--- src/rtl/apb_payload_pkg.sv ---
// Shared types and widths for the APB payload writer.
package apb_payload_pkg;

   localparam int unsigned DATA_W     = 8;
   localparam int unsigned SIZE_W     = 5;
   localparam int unsigned ADDR_W_DEF = 8;

   typedef enum logic [1:0] {
      IDLE   = 2'd0,
      SETUP  = 2'd1,
      ACCESS = 2'd2,
      DONE   = 2'd3
   } wr_state_e;

   // Payload register set captured when a burst is accepted.
   typedef struct packed {
      logic [DATA_W-1:0] p0;
      logic [DATA_W-1:0] p1;
      logic [SIZE_W-1:0] size;
   } payload_t;

endpackage

--- src/rtl/apb_wr_timer.sv ---
// ACCESS-phase watchdog: counts enabled cycles, flags the last allowed one.
// Only instantiated when APB_WR_TIMEOUT_EN is defined.
module apb_wr_timer #(
   parameter int unsigned TIMEOUT_CYC = 16
) (
   input  logic pclk,
   input  logic preset_n,
   input  logic enable,
   input  logic clear,
   output logic expired_c
);

   localparam int unsigned CNT_W = $clog2(TIMEOUT_CYC + 1);

   logic [CNT_W-1:0] cnt_q;

   always_ff @(posedge pclk or negedge preset_n) begin
      if (!preset_n) begin
         cnt_q <= '0;
      end else if (clear) begin
         cnt_q <= '0;
      end else if (enable) begin
         cnt_q <= cnt_q + CNT_W'(1);
      end
   end

   // High during the TIMEOUT_CYC-th enabled cycle.
   assign expired_c = enable && (cnt_q == CNT_W'(TIMEOUT_CYC - 1));

endmodule

--- src/rtl/apb_payload_writer.sv ---
// APB write sequencer: streams the latched payload bytes as single-byte APB writes.
// Optional ACCESS-phase timeout is enabled by defining APB_WR_TIMEOUT_EN.
module apb_payload_writer
   import apb_payload_pkg::*;
#(
   parameter int unsigned ADDR_W       = ADDR_W_DEF,
   parameter int unsigned BASE_ADDR    = 0,
   parameter int unsigned ADDR_STEP    = 1,
   parameter bit          ABORT_ON_ERR = 1'b1,
   parameter int unsigned TIMEOUT_CYC  = 16
) (
   input  logic              pclk,
   input  logic              preset_n,
   input  logic              start,
   input  logic [DATA_W-1:0] payload_0,
   input  logic [DATA_W-1:0] payload_1,
   input  logic [SIZE_W-1:0] data_size,
   output logic              busy,
   output logic              done,
   output logic              err,
   output logic              timeout,
   output logic [ADDR_W-1:0] paddr,
   output logic              psel,
   output logic              penable,
   output logic              pwrite,
   output logic [DATA_W-1:0] pwdata,
   input  logic              pready,
   input  logic              pslverr
);

   wr_state_e         state_q, state_nxt;
   payload_t          pl_q, pl_nxt;
   logic [SIZE_W-1:0] idx_q, idx_nxt;
   logic [ADDR_W-1:0] paddr_nxt;
   logic [DATA_W-1:0] pwdata_nxt;
   logic              err_nxt;
   logic              tmo_q, tmo_nxt;
   logic              psel_nxt, penable_nxt, busy_nxt, done_nxt;
   logic              timer_expired;

`ifdef APB_WR_TIMEOUT_EN
   apb_wr_timer #(
      .TIMEOUT_CYC (TIMEOUT_CYC)
   ) u_timer (
      .pclk      (pclk),
      .preset_n  (preset_n),
      .enable    (state_q == ACCESS),
      .clear     (state_q != ACCESS),
      .expired_c (timer_expired)
   );
`else
   // ACCESS waits on pready indefinitely in this build.
   assign timer_expired = 1'b0;
   if (TIMEOUT_CYC == 0) begin : g_timeout_unused
   end
`endif

   // State, datapath and registered outputs.
   always_ff @(posedge pclk or negedge preset_n) begin
      if (!preset_n) begin
         state_q <= IDLE;
         pl_q    <= '0;
         idx_q   <= '0;
         paddr   <= '0;
         pwdata  <= '0;
         psel    <= 1'b0;
         penable <= 1'b0;
         busy    <= 1'b0;
         done    <= 1'b0;
         err     <= 1'b0;
         tmo_q   <= 1'b0;
      end else begin
         state_q <= state_nxt;
         pl_q    <= pl_nxt;
         idx_q   <= idx_nxt;
         paddr   <= paddr_nxt;
         pwdata  <= pwdata_nxt;
         psel    <= psel_nxt;
         penable <= penable_nxt;
         busy    <= busy_nxt;
         done    <= done_nxt;
         err     <= err_nxt;
         tmo_q   <= tmo_nxt;
      end
   end

   // Next-state and next-output logic; outputs follow the state being entered.
   always_comb begin
      state_nxt  = state_q;
      pl_nxt     = pl_q;
      idx_nxt    = idx_q;
      paddr_nxt  = paddr;
      pwdata_nxt = pwdata;
      err_nxt    = err;
      tmo_nxt    = tmo_q;

      case (state_q)
         IDLE: begin
            if (start) begin
               pl_nxt.p0   = payload_0;
               pl_nxt.p1   = payload_1;
               pl_nxt.size = data_size;
               idx_nxt     = '0;
               err_nxt     = 1'b0;
               tmo_nxt     = 1'b0;
               paddr_nxt   = ADDR_W'(BASE_ADDR);
               pwdata_nxt  = payload_0;
               state_nxt   = (data_size == '0) ? DONE : SETUP;
            end
         end
         SETUP: begin
            state_nxt = ACCESS;
         end
         ACCESS: begin
            if (pready) begin
               if (pslverr) begin
                  err_nxt = 1'b1;
               end
               if (pslverr && ABORT_ON_ERR) begin
                  state_nxt = DONE;
               end else if (idx_q == SIZE_W'(pl_q.size - SIZE_W'(1))) begin
                  state_nxt = DONE;
               end else begin
                  // Next byte index flips parity, so pick the other payload.
                  idx_nxt    = idx_q + SIZE_W'(1);
                  paddr_nxt  = paddr + ADDR_W'(ADDR_STEP);
                  pwdata_nxt = idx_q[0] ? pl_q.p0 : pl_q.p1;
                  state_nxt  = SETUP;
               end
            end else if (timer_expired) begin
               err_nxt   = 1'b1;
               tmo_nxt   = 1'b1;
               state_nxt = DONE;
            end
         end
         DONE: begin
            state_nxt = IDLE;
         end
         default: begin
            state_nxt = IDLE;
         end
      endcase

      psel_nxt    = (state_nxt == SETUP) || (state_nxt == ACCESS);
      penable_nxt = (state_nxt == ACCESS);
      busy_nxt    = (state_nxt != IDLE);
      done_nxt    = (state_nxt == DONE);
   end

   assign pwrite  = psel;
   assign timeout = tmo_q;

endmodule

--- config.mk ---
export PLATFORM = ihp-sg13g2
export DESIGN_NAME = apb_payload_writer
export DESIGN_NICKNAME = d
export VERILOG_FILES = /design/src/rtl/apb_payload_pkg.sv /design/src/rtl/apb_wr_timer.sv /design/src/rtl/apb_payload_writer.sv
export SDC_FILE = /design/constraint.sdc
export NUM_CORES = 1
export LEC_CHECK = 0
export CORE_MARGIN = 24
export CORE_UTILIZATION = 25
export CTS_CLUSTER_SIZE = 7
export DETAILED_ROUTE_END_ITERATION = 7
export DONT_BUFFER_PORTS = 1
export GPL_ROUTABILITY_DRIVEN = 0
export SLEW_MARGIN = 20
export SYNTH_ARGS = -nofsm -noshare
export SYNTH_HDL_FRONTEND = slang
export SYNTH_SLANG_ARGS = --single-unit
--- constraint.sdc ---
create_clock -name pclk -period 2.9 [get_ports pclk]
set_input_delay 0 -clock pclk [delete_from_list [all_inputs] [get_ports pclk]]
set_output_delay 0 -clock pclk [all_outputs]
set_load 0.005 [all_outputs]
; Word-level counts from Yosys, hierarchy flattened
; Index checks and enable logic that the tools add are counted.
[totals]
wordCells = 61
input_bits = 26
regBits = 49
out_inout_bits = 23
[classes]
reduce_logical = 8
n_mux = 26
eq_ne = 12
addsub = 3
[ops]
columns = operator, n
row1 = 2-to-1 mux 8 bit, 9
row2 = case mux 8 bit (2 select lines), 2
row3 = 2-to-1 mux 5 bit, 4
row4 = 2-to-1 mux 2 bit, 5
row5 = != test 2 bit (second input constant), 5
row6 = case mux 5 bit (2 select lines), 1
row7 = adder 8 x 1 -> 8 bit (second input constant), 1
row8 = == test 2 bit (second input constant), 4
row9 = case mux 2 bit (4 select lines), 1
row10 = adder 5 x 1 -> 5 bit (second input constant), 1
row11 = == test 5 bit, 1
row12 = zero test 5 bit, 1
row13 = AND reduction 5 bit, 1
row14 = subtractor 5 x 1 -> 5 bit (second input constant), 1
row15 = == test 2 x 1 -> 1 bit (second input constant), 2
row16 = AND reduction 4 bit, 1
row17 = nonzero test 2 bit, 2
row18 = 2-to-1 mux 1 bit, 3
row19 = zero test 2 bit, 1
row20 = case mux 1 bit (2 select lines), 1
row21 = AND reduction 2 bit, 1
row22 = logical OR 1 bit, 1

; Logic depth before layout (Yosys ltp)
; Gate-level depths: netlist of run 1.
[depth]
depth_word = 8
ltp_mapped = 8
mapped_depth_nobuf = 7

; Worst setup path before layout of run 1
; OpenSTA, ideal clock, no wires.
[synth_timing]
path_type = register -> register
startpoint = register idx_q[4]
endpoint = register pwdata[0]
t_required_ns = 2.762
setup_time_ns = 0.138
setup_slack_ns = 1.614
n_path_buf = 2
t_arrival_ns = 1.148
stages_incl_launch_ff = 9
period_less_slack_ns = 1.286
path_cell_list = dfrbpq_1 > xor2_1 > nor3_1 > o21ai_1 > a21o_1 > buf_8 > nand3_1 > buf_4 > a221oi_1
[synth_via]
elab_chain_cells = 3
[synth_lines]
columns = item, line_no
row1 = "start, declared", apb_payload_writer.sv:33  ; logic [SIZE_W-1:0] idx_q, idx_nxt;
row2 = "start signal, assigned", apb_payload_writer.sv:75  ; idx_q <= idx_nxt;
row3 = == test 5 bit, apb_payload_writer.sv:121  ; end else if (idx_q == SIZE_W'(pl_q.size - SIZE_W'(1))) begin
row4 = != test 2 bit (no source line), n/a
row5 = AND reduction 5 bit (no source line), n/a
row6 = "end signal, assigned", apb_payload_writer.sv:77  ; pwdata <= pwdata_nxt;
row7 = "end, declared", apb_payload_writer.sv:26  ; output logic [DATA_W-1:0] pwdata,
; No other way between the ends.
; A chain may end at the register's enable or synchronous reset.

; Final worst setup path of run 1
[layout_timing]
startpoint = register idx_q[4]
endpoint = register pwdata[7]
; Same word-level chain as after synthesis.

==> results.yml, run 1 <==
run_status:
  result_of_the_run: "complete, no violations"
yosys:
  synthesis.area_sq_um: 4600
  synth.mux.area_fraction_pct: 8.36
  synth_top_area_share_pct: 52.2
  area_fraction_in_compound_gates_after_synthesis_pct: 11.2
  postSynthRegisterBits: 49
  xor_and_xnor_fraction_of_the_mapped_netlist_area_pct: 1.26
  synth.yosys.seq_area_share_pct: 52.2
  post_synthesis_cell_type_count: 32
  ys.flop_type: "sg13g2_dfrbpq_1"
  postSynthCellCount: 265
  synth.net_count: 291
  synth_top_area_cell: "sg13g2_dfrbpq_1"
  yosysMostFrequentCell: "sg13g2_dfrbpq_1"
  avg_cell_area_syn_sq_um: 17.4
  synth_area_leaders: "sg13g2_dfrbpq_1, sg13g2_mux2_1, sg13g2_o21ai_1"
  dominant_combinational_cell_family_by_area_after_synthesis: "simple AND/OR/NAND/NOR gates"
  synth.yosys.warnings: 1
  synthSimpleGateAreaFrac_pct: 22.1
  commonest_cells_post_synth: "sg13g2_dfrbpq_1, sg13g2_nor2_1, sg13g2_o21ai_1, sg13g2_mux2_1, sg13g2_nand2_1"
placement:
  place_ws_ns: 1.31
  place.detailed.hpwl_mm: 7.14
  portBuffers: 0
  detailed_place.area_sq_um: 4530
routing:
  routed-wl-metal3_mm: 4.46
  dr.max_layer_used: "Metal4"
  detail_route.drc_violations: 0
  routed_via_density: 6.70
  drt_wl_total_mm: 9.88
  wl_metal2_mm: 5.10
  first_pass_iters: 4
  detail_routed_net_length_per_standard_cell_um: 31.9
  drt.antenna.violating_nets: 0
  detail_route.iter0.violations: 172
  wl_metal4_um: 328
  num_vias: 2076
worst_setup_path:
  crit_path_end_kind: "flip-flop"
  critical_path.startpoint_type: "flip-flop"
  cp.required_ns: 2.98
  cp_data_arrival_time_ns: 1.68
  path_max_fanout: 8
  path_class: "reg2reg"
sta:
  report.final.setup_viol: 0
  worst_slew_pin_slew_ns: 0.352
  max_fanout_violation_count: 0
  rsz0062_at_grt: "false"
  fin_skew_ns: 0.00617
  report.final.hold_viol_count: 0
  fin_setup_tns_ns: 0
  relative_slew_slack_pct: 86.0
  slew_viol_final: 0
  final_period_minus_worst_setup_slack_ns: 1.59
  final.setup.worst_slack_ns: 1.31
  hold-worst-slack_ns: 0.0809
  max_freq_mhz: 627
  finalCritPeriodShare_pct: 55.0
grt:
  global_route_wire_length_before_repair_mm: 14.9
  initial_antenna_violation_count: 0
  maximum_number_of_pins_on_one_net_before_global_route_repair: 50
  grt.total_usage_pct: 4.02
  overflow: 0
  first_global_vias: 2092
cts:
  clk_latency_worst_skew_pair_ns: 0.24
  cts_tree: "done"
  clock_sink_count: 49
  cts_max_path_bufs: 2
  cts_buffers: 9
  clk_pin_slew_ns: 0.05
  cts_htree_levels: 3
  cts_setup_buffers: 0
  clk_root_buffer_cell: "sg13g2_buf_4"
power:
  leakage_nw: 820
  power_per_standard_cell_area_nw_per_um2: 462
  ir_drop_v: 0.00468
floorplan:
  core_region_area_sq_um: 17900
  dieWidth_um: 184
  tapCellCount: 0
  rows: 35
  design.portCount: 49
  design.die.area_sq_um: 33700
  die-height_um: 184
  start_util_pct: 25.7
cells_and_area:
  flow.area_growth_from_synthesis_pct: 12.2
  fin_util_pct: 28.8
  post_layout_nets: 331
  layout-drive-gt1-share_pct: 4.52
  final_area_sq_um: 5160
  insertedDiodeCount: 0
flow_run:
  maxCapViolations: 0
hold_path:
  min-delay-path-class: "in2reg"
[final cells by class]
cell class,count,area (sq um)
Clock buffer,9,131
Clock inverter,7,38.1
Fill cell,1199,12700
Inverter,10,56.2
Multi-Input combinational cell,189,1970
Sequential cell,49,2400
Tie cell,1,7.26
Timing Repair Buffer,45,553
[through the flow]
stage | total power, mW | std cells
floorplan | 1.93 | 265
global placement | 2.06 | 261
detailed placement | 2.08 | 261
CTS | 2.40 | 302
global route | 2.53 | 310
finish | 2.38 | 310
[layout by cell type, fill, tap and decap left out, types with 7 or more instances in the layout]
cell,synthesis,final
sg13g2_o21ai_1,24,24
sg13g2_inv_1,9,16
sg13g2_mux2_1,19,19
sg13g2_nor3_1,10,10
sg13g2_nand2_1,18,18
sg13g2_a22oi_1,7,7
sg13g2_dfrbpq_1,49,49
sg13g2_buf_4,3,9
sg13g2_buf_1,11,20
sg13g2_nand3_1,16,16
sg13g2_a221oi_1,10,10
sg13g2_dlygate4sd3_1,0,25
sg13g2_nor2_1,28,28
sg13g2_a21oi_1,7,7
sg13g2_nand2b_1,13,13
[power by group]
| group | total (mW) | internal, mW | switching [mW] |
|---|---|---|---|
| Combinational | 0.632 | 0.302 | 0.330 |
| Clock | 0.281 | 0.122 | 0.158 |
| Sequential | 1.47 | 1.31 | 0.163 |
[metal layers]
layer,vias to the layer above,track usage [%]
Metal5,-,0
Metal4,0,0.200
Metal3,54,6.39
Metal1,1065,-
Metal2,957,9.92
[what timing repair did]
item                                    4_1_cts  5_1_grt
endpoints found under the setup margin        0        0
hold endpoints to repair                     81        0
hold buffers                                 25        0
gates resized for setup                       0        0
[kinds of logic (layout without fill, tap and decap cells)]
| family | after synthesis | in the layout |
|---|---|---|
| flops | 49 | 49 |
| buf+inv | 26 | 71 |
| other cells | 1 | 1 |
| mux | 21 | 21 |
| simple gates | 115 | 115 |
| xor+xnor | 4 | 4 |
| compound gates | 49 | 49 |
[path summary, 6_finish.rpt]
check	endpoint	depth (start not counted)	from	slack, ns
max	pwdata[7]	6	idx_q[4]	1.31
min	paddr[3]	4	pready	0.08
max reg2reg	pwdata[7]	6	idx_q[4]	1.31
min reg2reg	pl_q[19]	1	pl_q[19]	0.32
max in group asynchronous	pl_q[17]	4	preset_n	1.90
min in group asynchronous	pl_q[2]	2	preset_n	0.40
[registers in the layout, summed over array words and instances, names as in the netlist]
name     cells
pl_q        21
paddr        8
pwdata       8
idx_q        5
state_q      2
busy         1
done         1
err          1
penable      1
psel         1
[critical path, cell delays in order, from the launching register on]
cell and delay (ns):
sg13g2_dfrbpq_1 0.25, sg13g2_xor2_1 0.20, sg13g2_nor3_1 0.07, sg13g2_o21ai_1 0.20
sg13g2_a21o_1 0.17, sg13g2_nand3_1 0.30, sg13g2_a221oi_1 0.24
No activity file was read; power rests on OpenSTA's default activity.
==> run 2, diff against run 1 <==
==> constraint.sdc (replaced) <==
create_clock -name pclk -period 1.3 [get_ports pclk]
set_input_delay 0 -clock pclk [delete_from_list [all_inputs] [get_ports pclk]]
set_output_delay 0 -clock pclk [all_outputs]
set_load 0.005 [all_outputs]
==> run 2 against run 1 <==
Compared with the run above: the flow now finishes with violations (max-fanout violations); clock power is 120% higher; cell count increased by 6.8%; first-iteration DRC count fell by 30%; sequential share of layout area shrank 2.6 points; core utilization is 1.8 points higher; total power grew 130%; critical path depth rose by 2; clock skew down 0.0022 ns; maximum frequency rose by 24%; largest cell class unchanged; highest routed layer unchanged.
==> results.yml, run 2 (synthesis gave the netlist of run 1 again) <==
run_status:
  result_of_the_run: "finished with violations"
  violated_checks: "max-fanout violations"
grt:
  gr-usage-metal2_pct: 9.63
  first_global_vias: 2147
  gr-max-usage-layer: "Metal2"
  initial_antenna_violation_count: 0
  maximum_number_of_pins_on_one_net_before_global_route_repair: 50
  grt_util_metal4_pct: 0.147
  overflow: 0
  gr-usage-metal3_pct: 6.36
  grt.total_usage_pct: 3.94
  global_route_wire_length_before_repair_mm: 14.5
worst_setup_path:
  critical_path.reg2reg.endpoint: "done"
  crit_path_end_kind: "flip-flop"
  slowest_stage: "sg13g2_dfrbpq_1"
  worst-r2r-setup-slack_ns: 0.01
  path_delay_family: "simple AND/OR/NAND/NOR gates"
  path_class: "reg2reg"
  max_stage_delay_ns: 0.21
  critical_path.startpoint_type: "flip-flop"
  worst_path_bufs_invs: 2
  path_max_fanout: 4
  cp.required_ns: 1.42
  cp_data_arrival_time_ns: 1.40
  crit_path_cell_trace: "nor3_2, and3_1, o21ai_1, buf_2, a221oi_1, nor2_2, buf_2, nor2_2"
  r2r-start: "pl_q[1]"
  r2r_cells: 8
power:
  power.switching_fraction_pct: 27.2
  leakage_nw: 804
  power_per_standard_cell_area_nw_per_um2: 1010
  power_report.internal_total_mw: 4.03
  p_seq_share_pct: 58.5
  p_sw_mw: 1.50
  clkPwrFrac_pct: 11.2
  p_comb_share_pct: 30.3
  design_power_total_mw: 5.53
  ir_drop_v: 0.00456
floorplan:
  design.die.area_sq_um: 33700
  rows: 35
  core_region_area_sq_um: 17900
  start_util_pct: 25.7
  tapCellCount: 0
  die-height_um: 184
  dieWidth_um: 184
  design.portCount: 49
sta:
  finalCritPeriodShare_pct: 99.0
  max_freq_mhz: 777
  relative_slew_slack_pct: 90.6
  fin_skew_ns: 0.00398
  fin_setup_tns_ns: 0
  slew_viol_final: 0
  max_fanout_violation_count: 1
  worst_slew_pin_slew_ns: 0.236
  rsz0062_at_grt: "true"
  final.setup.worst_slack_ns: 0.0128
  hold-worst-slack_ns: 0.0712
  final_period_minus_worst_setup_slack_ns: 1.29
  report.final.setup_viol: 0
  report.final.hold_viol_count: 0
cells_and_area:
  layout.cells.most_common: "sg13g2_dfrbpq_1"
  largest_register_ffs: 21
  finalNonFillerCells: 331
  insertedDiodeCount: 0
  flow.area_growth_from_synthesis_pct: 19.0
  register_with_the_most_flip_flops: "pl_q"
  largest_registers: "pl_q: 21 flops, paddr: 8 flops, pwdata: 8 flops"
  layout-drive-gt1-share_pct: 12.4
  layout_common_cells: "sg13g2_dfrbpq_1, sg13g2_buf_1, sg13g2_nor2_1, sg13g2_dlygate4sd3_1, sg13g2_o21ai_1"
  post_layout_nets: 352
routing:
  num_vias: 2081
  routed_via_density: 6.29
  first_pass_iters: 4
  detail_route.iter0.violations: 120
  drt.antenna.violating_nets: 0
  drt_wl_total_mm: 9.57
  detail_routed_net_length_per_standard_cell_um: 28.9
  detail_route.drc_violations: 0
cts:
  clk_pin_slew_ns: 0.05
  cts_buffers: 9
  clock_sink_count: 49
  clk_root_buffer_cell: "sg13g2_buf_4"
  cts_htree_levels: 3
  cts_tree: "done"
  cts_max_path_bufs: 2
  clk_latency_worst_skew_pair_ns: 0.24
flow_run:
  maxCapViolations: 0
placement:
  place.detailed.hpwl_mm: 7.02
  dp_cells: 283
  place_ws_ns: -0.178
  portBuffers: 0
hold_path:
  min-delay-path-class: "in2reg"
  worst_hold_path.endpoint: "state_q[1]"
  timing.hold.worst_path_depth: 5
  min_from: "pready"
==> run 2: per-stage QoR <==
step	area, sq um	utilization [%]
finish	5470	30.6
floorplan	4600	-
CTS	5340	29.8
global placement	4730	26.4
detailed placement	4730	26.4
global route	5470	30.6
==> run 2: what timing repair did <==
action / CTS / global route
pin swaps: 3 / 9
endpoints found under the setup margin: 16 / 26
hold endpoints to repair: 80 / 49
setup buffers: 2 / 4
gates resized for setup: 5 / 13
cloned: 0 / 0
hold buffers: 24 / 2
==> run 2: layout make-up <==
cell class,instances,area (sq um)
clock buffers,9,131
clock inverters,7,38.1
fillers,1183,12400
inverters,10,58.1
multi-input cells,189,2030
flip-flops and latches,49,2410
tie cells,1,7.26
repair buffers,66,800
==> run 2: how the worst max path moves through the flow <==
stage,endpoint,cells after the start,from
floorplan,pwdata[0],8,idx_q[4]
global placement,pwdata[7],6,pl_q[0]
detailed placement,pwdata[4],6,pl_q[1]
CTS,done,8,pl_q[4]
global route,pwdata[1],8,idx_q[4]
finish,done,8,pl_q[1]
==> run 2: power by group through the flow <==
stage | clock network (mW) | logic, mW | registers, mW
6_report | 0.619 | 1.68 | 3.24
5_1_grt | 0.704 | 1.87 | 3.31
4_1_cts | 0.643 | 1.60 | 3.25
3_5_place_dp | 0 | 1.50 | 3.27
3_3_place_gp | 0 | 1.46 | 3.26
2_1_floorplan | 0 | 1.15 | 3.15
==> run 2: layer usage <==
layer,vias up,wire length [um]
Metal3,36,4290
Metal1,1108,-
Metal5,-,0
Metal2,937,5050
Metal4,0,231
==> run 2: tightest hold or removal path, delay by kind of cell <==
kind / cells / cell delay, ns
buffers and inverters: 1 / 0.03
and+or+nand+nor: 3 / 0.17
AOI/OAI and AO/OA: 1 / 0.05
==> run 3, diff against run 2 <==
--- a/config.mk
+++ b/config.mk
@@ -5,6 +5,7 @@
 export SDC_FILE = /design/constraint.sdc
 export NUM_CORES = 1
 export LEC_CHECK = 0
+export CORE_ASPECT_RATIO = 1.1
 export CORE_MARGIN = 24
 export CORE_UTILIZATION = 25
 export CTS_CLUSTER_SIZE = 7
==> run 3 against run 2 <==
Compared with the run above: the run ends with max-fanout violations, negative setup slack unresolved; via count rose by 5.5%; critical path depth shrank 1; core utilization up 1.1 points; non-clock buffer count is 8 higher; total power increased by 1.4%; global-route usage is 0.067 points higher; clock power about the same; routed wire length rose by 2.5%; critical path type unchanged; critical endpoint is now pwdata[1]; largest power group unchanged.
==> results.yml, run 3 (synthesis gave the netlist of run 1 again) <==
power:
  leakage_nw: 779
  power_per_standard_cell_area_nw_per_um2: 1010
  clkPwrFrac_pct: 11.0
  power.switching_fraction_pct: 27.6
  power_report.internal_total_mw: 4.06
  p_seq_share_pct: 57.6
  p_sw_mw: 1.55
  p_comb_share_pct: 31.3
  ir_drop_v: 0.00713
  design_power_total_mw: 5.61
cts:
  clk_root_buffer_cell: "sg13g2_buf_4"
  cts_htree_levels: 3
  clk_pin_slew_ns: 0.06
  cts_max_path_bufs: 2
  clk_latency_worst_skew_pair_ns: 0.24
  clock_sink_count: 49
  cts_tree: "done"
  cts_buffers: 9
sta:
  max_fanout_violation_count: 1
  rsz0062_at_grt: "true"
  report.final.hold_viol_count: 0
  worst_slew_pin_slew_ns: 0.283
  fin_setup_tns_ns: -0.237
  finalCritPeriodShare_pct: 104
  fin_skew_ns: 0.00952
  hold-worst-slack_ns: 0.0630
  final_period_minus_worst_setup_slack_ns: 1.35
  slew_viol_final: 0
  max_freq_mhz: 739
  report.final.setup_viol: 11
  relative_slew_slack_pct: 88.7
  final.setup.worst_slack_ns: -0.0524
grt:
  global_route_wire_length_before_repair_mm: 15.1
  overflow: 0
  grt.total_usage_pct: 4.01
  initial_antenna_violation_count: 0
  maximum_number_of_pins_on_one_net_before_global_route_repair: 50
  first_global_vias: 2176
floorplan:
  core_region_area_sq_um: 17600
  die-height_um: 190
  dieWidth_um: 177
  design.portCount: 49
  design.die.area_sq_um: 33700
  start_util_pct: 26.2
  rows: 36
  tapCellCount: 0
cells_and_area:
  post_layout_nets: 360
  layout-drive-gt1-share_pct: 10.3
  ff_latch_area_sq_um: 2400
  area_of_the_multi_input_gates_sq_um: 2030
  register_with_the_most_flip_flops: "pl_q"
  layout_common_cells: "sg13g2_dfrbpq_1, sg13g2_buf_1, sg13g2_nor2_1, sg13g2_dlygate4sd3_1, sg13g2_o21ai_1"
  layout.cells.most_common: "sg13g2_dfrbpq_1"
  layout.filler_cells: 1158
  largest_registers: "pl_q: 21 flops, paddr: 8 flops, pwdata: 8 flops"
  flow.area_growth_from_synthesis_pct: 20.8
  final_area_sq_um: 5560
  largest_register_ffs: 21
  insertedDiodeCount: 0
hold_path:
  min_from: "pslverr"
  min-delay-path-class: "in2reg"
  worst_hold_path.endpoint: "pwdata[6]"
  timing.hold.worst_path_depth: 4
routing:
  detail_route.iter0.violations: 156
  routed_via_density: 6.48
  drt.antenna.violating_nets: 0
  first_pass_iters: 4
  drt_wl_total_mm: 9.81
  num_vias: 2196
  detail_routed_net_length_per_standard_cell_um: 28.9
  detail_route.drc_violations: 0
worst_setup_path:
  critical_path.reg2reg.endpoint: "pwdata[1]"
  worst_path_bufs_invs: 1
  max_stage_delay_ns: 0.22
  slowest_stage: "sg13g2_mux2_2"
  critical_path.startpoint_type: "flip-flop"
  cp.required_ns: 1.39
  worst-r2r-setup-slack_ns: -0.05
  path_class: "reg2reg"
  cp_data_arrival_time_ns: 1.44
  crit_path_cell_trace: "xnor2_1, mux2_2, a22oi_1, a21o_1, nand3_1, buf_8, a221oi_1"
  path_delay_family: "compound AO/OA/AOI/OAI gates"
  r2r_cells: 7
  r2r-start: "pl_q[2]"
  path_max_fanout: 8
  crit_path_end_kind: "flip-flop"
run_status:
  violated_checks: "max-fanout violations, negative setup slack"
  result_of_the_run: "finished with violations"
placement:
  portBuffers: 0
  detailed_place.area_sq_um: 4690
  place.detailed.hpwl_mm: 7.10
flow_run:
  maxCapViolations: 0
## run 3: routing by layer
metal	wire length, um	global-route usage [%]	share of wire [%]
Metal2	5010	10.4	51
Metal3	4310	6.05	44
Metal4	484	0	4.9
Metal5	0	0	0
## run 3: worst max-delay path by stage
stage | start | to | slack, ns | depth (start not counted)
floorplan | idx_q[4] | pwdata[0] | 0.01 | 8
global placement | pl_q[0] | pwdata[5] | -0.08 | 6
detailed placement | pl_q[0] | pwdata[6] | -0.14 | 6
CTS | pl_q[0] | psel | 0.002 | 8
global route | pl_q[2] | pwdata[1] | -0.18 | 7
finish | pl_q[2] | pwdata[1] | -0.05 | 7
## run 3: stage by stage
step           setup WS (ns)  cells  utilization (%)
3_5_place_dp          -0.144    281             26.7
4_1_cts              0.00151    328             30.6
2_1_floorplan         0.0140    265                -
5_1_grt               -0.178    339             31.6
6_report             -0.0524    339             31.6
3_3_place_gp         -0.0763    281             26.7
## run 3: final cells by class
| cell class | instances | area share (%) |
|---|---|---|
| Tie cell | 1 | 0.131 |
| Clock inverter | 7 | 0.686 |
| Sequential cell | 49 | 43.3 |
| Timing Repair Buffer | 74 | 16.0 |
| Clock buffer | 9 | 2.35 |
| Inverter | 10 | 1.01 |
| Multi-Input combinational cell | 189 | 36.5 |
## run 3: worst register-to-register path: cells and delay by family (launching register included)
family / cells / stage delay, ns
AOI/OAI and AO/OA: 3 / 0.42
xor gates and xnor gates: 1 / 0.12
DFF: 1 / 0.21
muxes: 1 / 0.22
and+or+nand+nor: 1 / 0.13
buffers and inverters: 1 / 0.12
## run 3: repair_timing
action                                  in CTS  in global routing
pin swaps                                    7                 18
hold buffers                                24                  2
endpoints found under the hold margin       80                 49
setup buffers                                7                 11
resized for setup                            6                 12
endpoints found under the setup margin      17                 26
## run 3: power groups by stage
stage	logic, mW	registers [mW]	clock network (mW)
floorplan	1.15	3.15	0
global placement	1.44	3.25	0
detailed placement	1.49	3.27	0
CTS	1.59	3.26	0.636
global route	1.96	3.31	0.692
finish	1.76	3.23	0.620
